==> config.mk <==
export PLATFORM = asap7
export DESIGN_NAME = bit_deserializer
export DESIGN_NICKNAME = d
export VERILOG_FILES = /design/src/rtl/bit_deserializer.sv
export SDC_FILE = /design/constraint.sdc
export NUM_CORES = 1
export LEC_CHECK = 0
export ABC_AREA = 1
export BUFFER_PORTS_ARGS = -buffer_cell BUFx2_ASAP7_75t_R
export CORE_MARGIN = 1
export CORE_UTILIZATION = 60
export CORNER = WC
export DETAILED_ROUTE_END_ITERATION = 12
export PLACE_DENSITY_LB_ADDON = 0.2
export SLEW_MARGIN = 10
export SYNTH_ARGS = -nofsm -noshare
export SYNTH_HDL_FRONTEND = slang
export SYNTH_SLANG_ARGS = --single-unit
==> constraint.sdc <==
# times in ps, capacitances in fF
create_clock -name clk -period 830 [get_ports clk]
set_input_delay 83 -clock clk [delete_from_list [all_inputs] [get_ports clk]]
set_output_delay 83 -clock clk [all_outputs]
set_load 2 [all_outputs]
==> src/rtl/bit_deserializer.sv <==
// bit_deserializer: packs a bit-serial stream into WIDTH-bit words.
// Bits arrive on a valid/ready handshake. Finished words leave on a held
// register with a valid/ack handshake. When the word register is occupied,
// the collector parks one complete word and stalls the bit side, so no bit
// is ever dropped.
//
// Handshake semantics:
//   bit side  - a bit transfers on a rising edge where bit_valid=1 and
//               bit_ready=1. bit_ready depends only on the registered FSM
//               state, never combinationally on bit_valid or word_ack.
//   word side - word_out/word_valid are registers. word_out is held stable
//               while word_valid=1. A word is consumed on an edge where
//               word_valid=1 and word_ack=1. word_ack is ignored while
//               word_valid=0.
module bit_deserializer #(
    parameter int WIDTH     = 8,
    parameter bit MSB_FIRST = 1'b1
) (
    input  logic                   clk,
    input  logic                   reset,
    input  logic                   bit_in,
    input  logic                   bit_valid,
    output logic                   bit_ready,
    output logic [WIDTH-1:0]       word_out,
    output logic                   word_valid,
    input  logic                   word_ack,
    output logic [$clog2(WIDTH):0] bit_count
);

    localparam int CW = $clog2(WIDTH) + 1;
    localparam logic [CW-1:0] LAST_CNT = CW'(WIDTH - 1);
    localparam logic [CW-1:0] FULL_CNT = CW'(WIDTH);
    localparam logic [CW-1:0] CNT_ONE  = CW'(1);

    // COLLECT: accepting bits. FULL: a complete word is parked in the shift
    // register, waiting for the output register to free up.
    typedef enum logic {
        COLLECT = 1'b0,
        FULL    = 1'b1
    } state_t;

    state_t           state_q;
    logic [WIDTH-1:0] shift_q;
    logic [WIDTH-1:0] shift_d;
    logic [CW-1:0]    count_q;
    logic [WIDTH-1:0] word_q;
    logic             word_valid_q;

    logic slot_free;
    logic accept;
    logic last_bit;

    // The output slot can take a new word if it is empty or is being consumed now.
    assign slot_free = !word_valid_q || word_ack;
    assign accept    = bit_valid && (state_q == COLLECT);
    assign last_bit  = (count_q == LAST_CNT);

    assign bit_ready  = (state_q == COLLECT);
    assign word_out   = word_q;
    assign word_valid = word_valid_q;
    assign bit_count  = count_q;

    // Next shift-register contents if the current bit is accepted.
    always_comb begin
        shift_d = shift_q;
        if (MSB_FIRST) begin
            shift_d = {shift_q[WIDTH-2:0], bit_in};
        end else begin
            shift_d = {bit_in, shift_q[WIDTH-1:1]};
        end
    end

    // Collector FSM with its registered outputs: shift register, count and word slot.
    always_ff @(posedge clk) begin
        if (reset) begin
            state_q      <= COLLECT;
            shift_q      <= '0;
            count_q      <= '0;
            word_q       <= '0;
            word_valid_q <= 1'b0;
        end else begin
            // Consumption empties the slot unless a transfer below refills it.
            if (word_valid_q && word_ack) begin
                word_valid_q <= 1'b0;
            end

            case (state_q)
                COLLECT: begin
                    if (accept) begin
                        shift_q <= shift_d;
                        if (last_bit) begin
                            if (slot_free) begin
                                word_q       <= shift_d;
                                word_valid_q <= 1'b1;
                                count_q      <= '0;
                            end else begin
                                count_q <= FULL_CNT;
                                state_q <= FULL;
                            end
                        end else begin
                            count_q <= count_q + CNT_ONE;
                        end
                    end
                end
                FULL: begin
                    if (slot_free) begin
                        word_q       <= shift_q;
                        word_valid_q <= 1'b1;
                        count_q      <= '0;
                        state_q      <= COLLECT;
                    end
                end
                default: begin
                    state_q <= COLLECT;
                end
            endcase
        end
    end

endmodule

### After elaboration in Yosys (flattened, before gate mapping)

Cells that the tools add are included.
Widths: inputs -> output; s select.

* add/sub/neg operators: 1
* eq/ne operators: 5
* mux-type cells: 19
* bitwise operators: 1
* reduce and logical (&&, ||, !) cells: 7

Operator list (number)
* $mux 8: 4
* $mux 4: 4
* $pmux 8 s2: 1
* $ne 2x1->1 const B: 4
* $pmux 4 s2: 1
* $mux 1: 7
* $add 4x1->4 const B: 1
* $eq 4x3->1 const B: 1
* $pmux 1 s2: 2
* $reduce_and 2->1: 2
* $reduce_and 4->1: 1
* $logic_and 1x1->1: 2
* $logic_not 1->1: 1
* $logic_or 1x1->1: 1
* $not 1->1: 1

* flip-flop bits (word level): 22
* input port bits: 5
* output and inout bits: 14

### Depth between registers and ports, before layout

Gate-level depths: netlist (run 1).

* word-level depth: 6
* gate-level depth with buffers: 7
* mapped depth without buffers: 6

### Least setup slack after synthesis (run 1)

OpenSTA, ideal clock, no wires.

* kind: register -> register
* start: reg state_q
* end: reg count_q[0], in the netlist bit_count[0]
* arrival time: 274.4 ps
* required time: 800.8 ps
* setup slack: 526.4 ps
* stages on the path, launching flop included: 5
* path buffers: 0
* cell sequence: DFFHQNx1 > AND2x6 > INVx2 > AO21x1 > AND3x2

* longest elaborated chain between the ends: 4

RTL lines
* start: declaration: line 42 `state_t state_q;`
* start signal: assignment: line 76 `state_q <= COLLECT;`
* start signal: assignment: line 98 `state_q <= FULL;`
* start signal: assignment: line 110 `state_q <= COLLECT;`
* $not 1->1 (no line)
* $logic_and 1x1->1: line 55 `assign accept = bit_valid && (state_q == COLLECT);`
* $ne 2x1->1 (no line)
* $reduce_and 2->1 (no line)
* end signal: assignment: line 101 `count_q <= count_q + CNT_ONE;`
* end: declaration: line 45 `logic [CW-1:0] count_q;`

Several ways; a longest one is shown, not always the timed one.
A chain may end at the register's enable or synchronous reset.

### Final worst setup path (run 1)

* start: reg state_q
* end: out bit_ready

* longest elaborated chain between the ends: 1

RTL lines
* $not 1->1 (no line)
* end: declaration: line 23 `output logic bit_ready,`

Every way passes these cells.

==> results summary, run 1 <==
The flow ran to the end, and the final reports show no timing, DRC or antenna violations. Sequential cells were found to cover ~37% of the synthesized design area. For this run, the number of Yosys warnings is 1.

The latest clock arrival within the worst-skew pair came out at 69 ps. The TritonCTS clock tree is done. The number of sinks handled by clock tree synthesis came out at 22. The minimum period implied by the final worst setup slack came out at 395 ps.

The die span in x came out at 7.41 µm. Measured against its own limit, the worst slew margin works out to 43.0%. The number of routed nets with antenna violations came out at 0. In this run the post-CTS setup repair buffer count came out at 0. The register bit count reported by yosys came out at 22. The final cell area excluding filler cells came out at 19.4 µm². The number of vias per cell after detailed routing came out at between 6 and 7. Clock skew on the completed layout was measured at 6.76 ps. The global-route wire length before repair came out at 442 µm. The part of the cycle the worst path needs came out at between 40 and 50%. The startpoint kind of the worst setup timing path is a flop. The reg-to-reg critical path endpoint is bit_count[0]. The end-of-flow core utilization came out at around 71%. The routed wire length came out at 253 µm.

The number of I/O port buffers is 18. After synthesis, the largest area contributor takes up 36.5% of total cell area. The area growth from synthesis to layout is 10.4%.

VDD sags by at most 1.15 mV. The number of vias in the routed layout is 1122. The number of hold buffers added after CTS is 0.

Setup repair after global routing left no endpoint under its margin. The most critical setup path has its startpoint at state_q. The transition at the pin with the smallest max-transition slack came out at around 180 ps.

The total standard cell area after synthesis is 17.6 µm². When the netlist entered floorplanning its net count stood at 137. The floorplan step defined a die boundary enclosing 54.9 µm². The total area inside the core boundary comes to approximately 27 µm². At the end of routability-driven placement, the weighted congestion stood at 0.490. The largest single stage delay on the critical path is 95 ps.

The antenna diode count came out at 0. The post-synthesis average cell area came out at 0.133 µm². The master of the slowest instance on the critical path is BUFx2. The number of buffers added by the clock tree synthesis step came out at 3.

After synthesis, the share of flip-flops with an asynchronous set or reset is 0%. The largest driver fanout on the critical path came out at 21. In this run the number of cells on the critical path is 2. The number of DRC violations after detailed-routing iteration 0 came out at 10.

Following the worst setup path forward leads to its endpoint at bit_ready. In the final timing run, aggregate negative setup slack is 0 ps. By area the synthesized netlist is led by DFFHQNx1, OA21x2, NAND3x1. For the worst flop-to-flop path, the logic depth is 5. The total grt overflow came out at 0. The arrival time of data at the critical path endpoint is roughly 310 ps.

The path class of the tightest hold or removal check is input port to flop. In this run, distinct cell masters in the synthesized netlist total 25. For the worst setup path, the data required time is 747 ps.

After synthesis, the most frequently instantiated cells are DFFHQNx1, INVx1, OA21x2. The leakage power total came out at 240 nW. Among all cell types in the netlist, the one instantiated most often is DFFHQNx1. The post-route total power came out at ~0.041 mW. The fraction of final layout cells with drive strength greater than 1 is 32.4%. The worst register-to-register path begins at state_q. The cell sitting at the root of the clock tree is a BUFx2.

The maximum frequency from static timing analysis came out at 2.53 GHz. The placed standard-cell area came out at 19.2 µm². The net switching power of the design came out at 0.0103 mW. The effective utilization at floorplan came out at 64.1%. CTS built an H-tree with a depth of 1.

The synthesized design spends more area on one cell type than any other, namely DFFHQNx1. The power density relative to cell area came out at between 2000 and 2500 mW/mm². The count of endpoints failing hold in the final timing report came out at 0. Traced cell by cell, the critical path runs through BUFx2 > BUFx2. The maximum root-to-sink buffer count came out at 2. The dominant synthesized flop cell is DFFHQNx1. The largest net degree at the start of global routing is 22. The final count of negative-setup-slack endpoints is 0. The post-layout net count is 155. The number of buffers and inverters on the critical path is 2. Across all register-to-register paths, the minimum setup slack is about 450 ps.

Of the total power, registers draw 63.6%. The first detailed-routing pass took 3 iterations. The most frequent cell on the critical path is BUFx2. The relative contribution of the clock network to total power is 24.1%. The design internal power is 0.0306 mW. The number of instances resized during post-cts repair is 0. Measured along the y axis, the die boundary spans 7.41 µm. The switching portion of total power is between 20% and 30%. The critical path is of the flop to primary output type. The category of cells accounting for the largest share of critical-path delay is buffers and inverters.

The routed wirelength normalized by instance count is 1.36 µm. The floorplan has 19 rows. The number of standard cells after synthesis is 132. 19 I/O pins were placed. The worst setup path is captured at a primary output. The global-route total usage across every layer came out at under 10%. The count of final max-slew check failures came out at 0. The logic gate share of total power is 12.3%.

The max-cap violation count came out at 0. The wire-length estimate of the detail-placed layout is 207 µm. The via count of the first global-routing pass is 1061. The clock-pin slew on the worst setup and hold paths is between 50 and 60 ps. The final routed DRC violation total is 0.
==> worst reg2reg max path, stage delays in order (launching register included) <==
cell and delay (ps):
DFFHQNx1 83, BUFx2 85, AND2x6 75, INVx2 33, AO21x1 44, AND3x2 43
==> power by group through the flow <==
| stage | sequential (mW) | combinational [mW] | clock (mW) |
|---|---|---|---|
| final | 0.0261 | 0.00506 | 0.00992 |
| after global routing | 0.0262 | 0.00527 | 0.0106 |
| after CTS | 0.0261 | 0.00505 | 0.0101 |
| after detailed placement | 0.0272 | 0.00503 | 0 |
| after global placement | 0.0272 | 0.00495 | 0 |
| after floorplan | 0.0271 | 0.00415 | 0 |
==> kinds of logic after synthesis <==
kind of cell / after synthesis / share of synthesized area [%]
AO/OA/AOI/OAI: 49 / 30.0
buffers and inverters: 32 / 12.7
AND/OR/NAND/NOR: 29 / 20.8
flip-flops: 22 / 36.5
==> worst min path at each step <==
stage	start	to	slack, ps	cells past startpoint
2_1_floorplan	shift_q[7]	shift_q[7]	77	1
3_3_place_gp	shift_q[7]	shift_q[7]	81	1
3_5_place_dp	shift_q[7]	shift_q[7]	83	1
4_1_cts	bit_in	shift_q[0]	45	2
5_1_grt	bit_in	shift_q[0]	42	2
6_report	bit_in	shift_q[0]	46	2
==> cells in the final DEF, fill, tap and decap left out, types with 2 or more instances in the layout <==
| cell | instances |
|---|---|
| DFFHQNx1 | 22 |
| BUFx2 | 22 |
| INVx1 | 21 |
| OA21x2 | 15 |
| AO21x1 | 11 |
| AOI21x1 | 11 |
| OAI21x1 | 10 |
| NOR2x1 | 9 |
| NAND3x1 | 9 |
| NAND2x1 | 3 |
| INVx2 | 2 |
| NOR2x2 | 2 |
==> area by class of cell <==
class	instances	area, µm²
repair buffers	19	1.39
flip-flops and latches	22	6.42
well taps	38	1.11
fillers	143	8.03
inverters	26	1.34
multi-input cells	78	8.92
clock buffers	3	0.219
==> flip-flops by register name (all words and copies together), names as in the netlist <==
| signal | count |
|---|---|
| shift_q | 8 |
| word_out | 8 |
| bit_count | 4 |
| state_q | 1 |
| word_valid | 1 |
==> layer usage <==
| layer | track usage [%] | vias up | wire length [µm] |
|---|---|---|---|
| M7 | 0 | - | 0 |
| M3 | 11.9 | 50 | 129 |
| M1 | - | 460 | - |
| M5 | 1.79 | 0 | 8 |
| M4 | 1.68 | 11 | 16 |
| M2 | 13.0 | 601 | 99 |
| M6 | 0 | 0 | 0 |
==> metrics by stage <==
stage | std cells | worst slack, ps | hold slack (ps)
after floorplan | 132 | 526 | 77.1
final | 186 | 435 | 45.8
after global placement | 183 | 464 | 81.5
after CTS | 186 | 434 | 45.1
after detailed placement | 183 | 456 | 82.6
after global routing | 186 | 424 | 42.0
Power figures use the tool's default switching activity.
==> run 2, diff against run 1 <==
--- a/config.mk
+++ b/config.mk
@@ -8,7 +8,7 @@
 export ABC_AREA = 1
 export BUFFER_PORTS_ARGS = -buffer_cell BUFx2_ASAP7_75t_R
 export CORE_MARGIN = 1
-export CORE_UTILIZATION = 60
+export CORE_UTILIZATION = 51
 export CORNER = WC
 export DETAILED_ROUTE_END_ITERATION = 12
 export PLACE_DENSITY_LB_ADDON = 0.2
==> constraint.sdc (replaced) <==
# times in ps, capacitances in fF
create_clock -name clk -period 320 [get_ports clk]
set_input_delay 32 -clock clk [delete_from_list [all_inputs] [get_ports clk]]
set_output_delay 32 -clock clk [all_outputs]
set_load 2 [all_outputs]
==> run 2 against run 1 <==
Worst hold slack worse by 27 ps; sequential power grew to 2.6 times the previous value; combinational power grew to 2.7 times the previous value; via count is 2.0% lower; flip-flop and latch count stayed put; final cell count is 7.5% higher; total power grew to 2.6 times the previous value; utilization is 9.1 points lower; highest routed layer unchanged.
==> results summary, run 2 (synthesis gave the netlist of run 1 again) <==
The flow ran to the end, and the final reports show no timing, DRC or antenna violations. The number of cell instances on the worst register-to-register path is 6. After detailed routing, the number of vias per cell comes to roughly 5.5. For this run, the top clock speed supported by timing is 3.36 GHz. The number of sinks handled by clock tree synthesis is 22.

The number of clock buffers added by TritonCTS is 3. The path with the worst hold slack has its endpoint at bit_count[0]. The count of final max-slew check failures came out at 0. The overall die height came out at 7.87 µm. The reg-to-reg critical path endpoint is word_out[1]. The post-route total power came out at 0.107 mW. IR analysis of the VDD net gives a maximum drop of 4.05 mV.

The endpoint required time on the critical path is 368 ps. Leaving out fill and tap cells, the most frequent cells in the layout are BUFx2, DFFHQNx1, INVx1. The number of routed nets with antenna violations is 0. The M3 track demand over resource came out at 10.2%. Leaving out fill and tap cells, the most frequent cell in the layout is BUFx2.

Dividing the final minimum period by the clock period gives 93.0%. STA classifies the critical path startpoint as a flop. Dividing the detail-routed wire length by the instance count gives roughly 1.2 µm.

The type of the worst setup path is flop to flop. Adding up every negative setup slack in the final design gives 0 ps. Headroom to the max-slew limit came out at between 50 and 60%. For this run, design rule violations remaining after detail routing come to 0. The largest net degree at the start of global routing came out at 17.

The via count of the first global-routing pass came out at 1072. After clock tree synthesis, the clock-pin slew on the worst setup and hold paths is 56 ps. In this run the static leakage power is between 200 and 300 nW. The final cell area excluding filler cells is 20.4 µm². The effective utilization at floorplan is 53.1%. The antenna diode count came out at 0. Traced cell by cell, the critical path runs through NOR2x1 > NAND2x1 > OAI21x1 > BUFx5 > NAND3x1 > AOI21x1. The number of levels in the clock H-tree came out at 1.

Dividing total power by cell area gives a power density of 5250 mW/mm². The largest driver fanout on the critical path is 10. In this run the register-to-register setup slack is 22 ps. The element type at the critical path end is a flop. The arrival time of data at the critical path endpoint is 345 ps.

On the final layout, the worst hold slack is about 19 ps. The tree is rooted in a BUFx2. The TritonCTS clock tree is done. The die footprint came out at 61.9 µm². The number of buffers and inverters on the critical path is 1. The cell count of the worst hold path is 3.

The number of I/O port buffers came out at 18. Global routing finished with a remaining overflow of 0. The count of endpoints failing hold in the final timing report came out at 0. The tool flagged a number of max-cap violations equal to 0. The number of cells on the critical path is 6. Across every metal layer, demand over resource in global routing totals 5.37%.

The clock reaches the later pin of the worst-skew pair after 70 ps. The clock skew after layout came out at approximately 6.7 ps. In the global route stage, M2 resource usage came out at 11.8%. The die span in x is 7.87 µm. The fraction of M4 tracks used by global routing came out at under 10%. The critical path's largest stage delay came out at 112 ps.

The global-route wire length before repair came out at 421 µm. Broken down by cell family, the worst path's largest delay share belongs to flip-flops. Setup repair after global routing left no endpoint under its margin.

In this run the most critical hold path is launched from bit_valid. The post-route netlist has 36.7% of its cells at a drive strength greater than 1. The minimum period implied by the final worst setup slack is 298 ps. In this run the worst hold path is classified as input port to flop. The worst register-to-register path begins at bit_count[0].

The routed wire length is between 200 and 250 µm. In this run the cell area measured after placement is 19.9 µm². The count of boundary I/O pins is 19. Summed over all nets, the half-perimeter wirelength after detailed placement is 198 µm.

The post-layout net count is 165. For the pin with the worst max-slew slack, the measured transition is between 100 and 150 ps. From synthesis to final layout, the design area changed by 16.0%. Setup violations remaining at the end of the flow were counted as 0. The last weighted congestion value of the routability-driven placer came out at 0.470.

The number of DRC violations after detailed-routing iteration 0 is 2. The most utilized layer in the global route result is M2. On the critical path, the stage with the largest delay is an instance of DFFHQNx1.

The detailed-routing iteration count for the pre-antenna-repair pass came out at 2. In this run the standard cell core region covers 33.1 µm². The maximum root-to-sink buffer count came out at 2. The number of vias in the routed layout is 1100. The floorplan has 21 rows.
-- run 2: worst max path at each step --
stage,startpoint,slack (ps),endpoint
after floorplan,state_q,16,bit_count[0]
after global placement,state_q,16,word_out[7]
after detailed placement,state_q,12,word_out[5]
after CTS,state_q,2,word_out[5]
after global routing,bit_count[0],11,word_out[1]
final,bit_count[0],22,word_out[1]
-- run 2: routing by layer --
| layer | vias to the layer above | share of wire [%] | wire, µm |
|---|---|---|---|
| M6 | 0 | 0 | 0 |
| M2 | 578 | 42 | 102 |
| M7 | - | 0 | 0 |
| M1 | 480 | - | - |
| M3 | 29 | 46 | 111 |
| M5 | 0 | 4.5 | 11 |
| M4 | 13 | 7.0 | 17 |
-- run 2: worst register-to-register path: stages (launching register included) --
cell      delay (ps)
DFFHQNx1         112
NOR2x1            35
NAND2x1           20
OAI21x1           19
BUFx5             48
NAND3x1           22
AOI21x1           19
-- run 2: power breakdown --
group / switching [mW] / total, mW / internal, mW / leakage (nW)
Combinational: 0.00683 / 0.0135 / 0.00649 / 201
Clock: 0.0183 / 0.0259 / 0.00762 / 2.83
Sequential: 0.00165 / 0.0675 / 0.0658 / 57.9
Total: 0.0268 / 0.107 / 0.0799 / 262
-- run 2: area by class of cell --
class                      instances  area, µm²
multi-input combinational         78       8.92
inverter                          26       1.34
clock buffer                       3      0.219
tap                               42       1.22
fill                             190       12.7
sequential                        22       6.42
timing repair buffer              29       2.26
-- run 2: metrics by stage --
step / setup slack [ps] / utilization (%) / std cells
floorplan: 16.4 / - / 132
global placement: 16.3 / 60.3 / 195
detailed placement: 12.4 / 60.3 / 195
CTS: 1.97 / 61.2 / 199
global route: 11.0 / 61.6 / 200
finish: 22.5 / 61.6 / 200
-- run 2: what timing repair did --
action | 4_1_cts | 5_1_grt
endpoints found under the setup margin | 0 | 8
resized for setup | 0 | 1
hold buffers | 1 | 0
endpoints found under the hold margin | 1 | 0
setup buffers | 0 | 1
==> run 3, diff against run 2 <==
--- a/config.mk
+++ b/config.mk
@@ -8,8 +8,9 @@
 export ABC_AREA = 1
 export BUFFER_PORTS_ARGS = -buffer_cell BUFx2_ASAP7_75t_R
 export CORE_MARGIN = 1
-export CORE_UTILIZATION = 51
+export CORE_UTILIZATION = 57
 export CORNER = WC
+export CTS_CLUSTER_SIZE = 12
 export DETAILED_ROUTE_END_ITERATION = 12
 export PLACE_DENSITY_LB_ADDON = 0.2
 export SLEW_MARGIN = 10
==> constraint.sdc (replaced) <==
# times in ps, capacitances in fF
create_clock -name clk -period 340 [get_ports clk]
set_input_delay 34 -clock clk [delete_from_list [all_inputs] [get_ports clk]]
set_output_delay 34 -clock clk [all_outputs]
set_load 2 [all_outputs]
==> run 3 against run 2 <==
Utilization increased by 5.9 points; non-clock buffer count decreased by 3; routed wire length decreased by 1.7%; worst hold slack got worse by 0.41 ps; combinational power decreased by 9%; register-to-register slack got worse by 8 ps; clock skew increased by 0.50 ps; clock-buffer cell count increased by 1; critical path depth decreased by 1; design area decreased by 1.4%; critical path type unchanged; critical endpoint unchanged.
==> results summary, run 3 (synthesis gave the netlist of run 1 again) <==
The completed layout was analyzed and its total power is about 0.11 mW. The antenna diode count is 0. The worst setup path is launched from a flop. The number of vias in the routed layout came out at 1098. The first detailed-routing pass ran for 3 iterations. The count of final max-slew check failures was 0. The leakage power total is ~250 nW. Walking the worst path, the cells encountered are BUFx2 > INVx8 > AOI21x1 > OAI21x1 > AOI21x1. The maximum root-to-sink buffer count is 2. In this run the clock root is driven by a BUFx2. The total negative slack came out at 0 ps.

The number of DRC violations after detailed-routing iteration 0 came out at 6. The final routed DRC violation total is 0. The area growth from synthesis to layout came out at 14.4%. The TritonCTS clock tree is done.

The remaining max-slew budget at the tightest pin is between 50% and 60%. The via count of the first global-routing pass came out at 1069. The count of boundary I/O pins is 19. The library cell used most frequently in the layout, excluding fill and tap cells, is BUFx2.

The flow ran to the end, and the final reports show no timing, DRC or antenna violations. The max-cap violation count is 0. For this design, the sink count on the clock tree is 22. The fraction of final layout cells with drive strength greater than 1 came out at 35.9%.

The die span in x is 7.55 µm. The die covers 57.0 µm². At the end of routability-driven placement, the weighted congestion stood at 0.489. Leaving out fill and tap cells, the most frequent cells in the layout are BUFx2, DFFHQNx1, INVx1. The die is 7.55 µm tall. The number of levels in the clock H-tree came out at 1.

The number of fill cells in the layout is ~170. The largest net degree at the start of global routing is 17. Summing all flip-flop and latch instances after layout gives 6.42 µm².

Across every metal layer, demand over resource in global routing totals 5.60%. The routed wirelength normalized by instance count is 1.21 µm. The number of buffers added by the clock tree synthesis step is 3. The worst hold path belongs to the class input port to flop. The number of instances resized during post-cts repair is 0. After clock tree synthesis, the clock-pin slew on the worst setup and hold paths is 60 ps.

The minimum period implied by the final worst setup slack came out at between 300 and 400 ps. The number of I/O port buffers came out at 18. The critical path contains buffers and inverters numbering 2 combined. Based on the critical path, the design can be clocked at up to 3.07 GHz.

The routed design has 238 µm of wire. The total area inside the core boundary comes to 29.7 µm². The power density relative to cell area is between 5000 and 6000 mW/mm².

The most frequent cell on the critical path is AOI21x1. Once detail routing completed, the nets flagged for antenna violations numbered 0. The post-layout net count is approximately 160. Of all nets on the critical path, the largest fanout is 8. The critical path in this run is classified as flop to flop.

The worst setup path is captured at a flop. The arrival time of data at the critical path endpoint is about 370 ps. The number of vias per cell after detailed routing came out at 5.60. The floorplan has 20 rows. For the pin with the worst max-slew slack, the measured transition is about 140 ps. The endpoint required time on the critical path came out at 388 ps. The largest single stage delay on the critical path is 110 ps. Broken down by cell family, the worst path's largest delay share belongs to compound AO/OA/AOI/OAI gates. The part of the cycle the worst path needs came out at 95.8%. The latest clock arrival within the worst-skew pair came out at 71 ps. The global-route wire length before repair came out at about 430 µm. The final count of negative-setup-slack endpoints came out at 0. In the final layout, the multi-input gates occupy 8.92 µm². The master of the slowest instance on the critical path is DFFHQNx1. Setup repair after global routing left no endpoint under its margin.

The initial utilization of the core area, before any placement, comes to 59.1%. The final HPWL from detailed placement came out at 199 µm. The maximum resistive drop on vdd came out at between 2 and 3 mV. The count of endpoints failing hold in the final timing report is 0.

The total grt overflow came out at 0. The clock skew after layout is 7.19 ps.
==> run 3: layout make-up <==
cell class,count,area share [%]
repair buffers,26,9.51
clock buffers,4,1.67
multi-input cells,78,44.4
inverters,26,6.68
well taps,40,5.81
flip-flops and latches,22,31.9
==> run 3: per-stage QoR <==
stage | hold slack [ps] | util, % | worst slack [ps] | area (µm²) | instances
CTS | 17.8 | 67.5 | 14.0 | 20.1 | 196
global route | 15.0 | 67.5 | 2.37 | 20.1 | 196
finish | 18.6 | 67.5 | 14.3 | 20.1 | 196
detailed placement | 79.8 | 66.2 | 24.0 | 19.7 | 191
floorplan | 51.1 | - | 36.4 | 17.6 | 132
global placement | 78.8 | 66.2 | 32.9 | 19.7 | 191
==> run 3: tightest hold or removal path: stages <==
cell and delay, ps:
BUFx2 21, NOR2x2 14, INVx3 12, OR3x1 25, OAI22x1 13
==> run 3: path summary, 6_finish.rpt <==
kind | start | end | slack, ps | depth (start not counted)
min | word_ack | bit_count[3] | 19 | 5
max reg2reg | state_q | word_out[1] | 14 | 5
min reg2reg | shift_q[7] | shift_q[7] | 80 | 1
max | state_q | word_out[1] | 14 | 5
==> run 3: layer usage <==
layer	routed length, µm	global-route usage, %	up-vias
M5	9	2.06	0
M3	114	11.3	38
M6	0	0	0
M4	15	1.80	14
M1	-	-	475
M2	99	12.2	571
M7	0	0	-
==> run 3: power by group <==
group          internal, mW  total, mW  switching, mW
clock                0.0113     0.0294         0.0181
combinational       0.00592     0.0123        0.00618
sequential           0.0619     0.0637        0.00170
==> run 3: timing repair <==
item                      CTS  global route
hold endpoints to repair    1             0
setup buffers               0             0
hold buffers                1             0
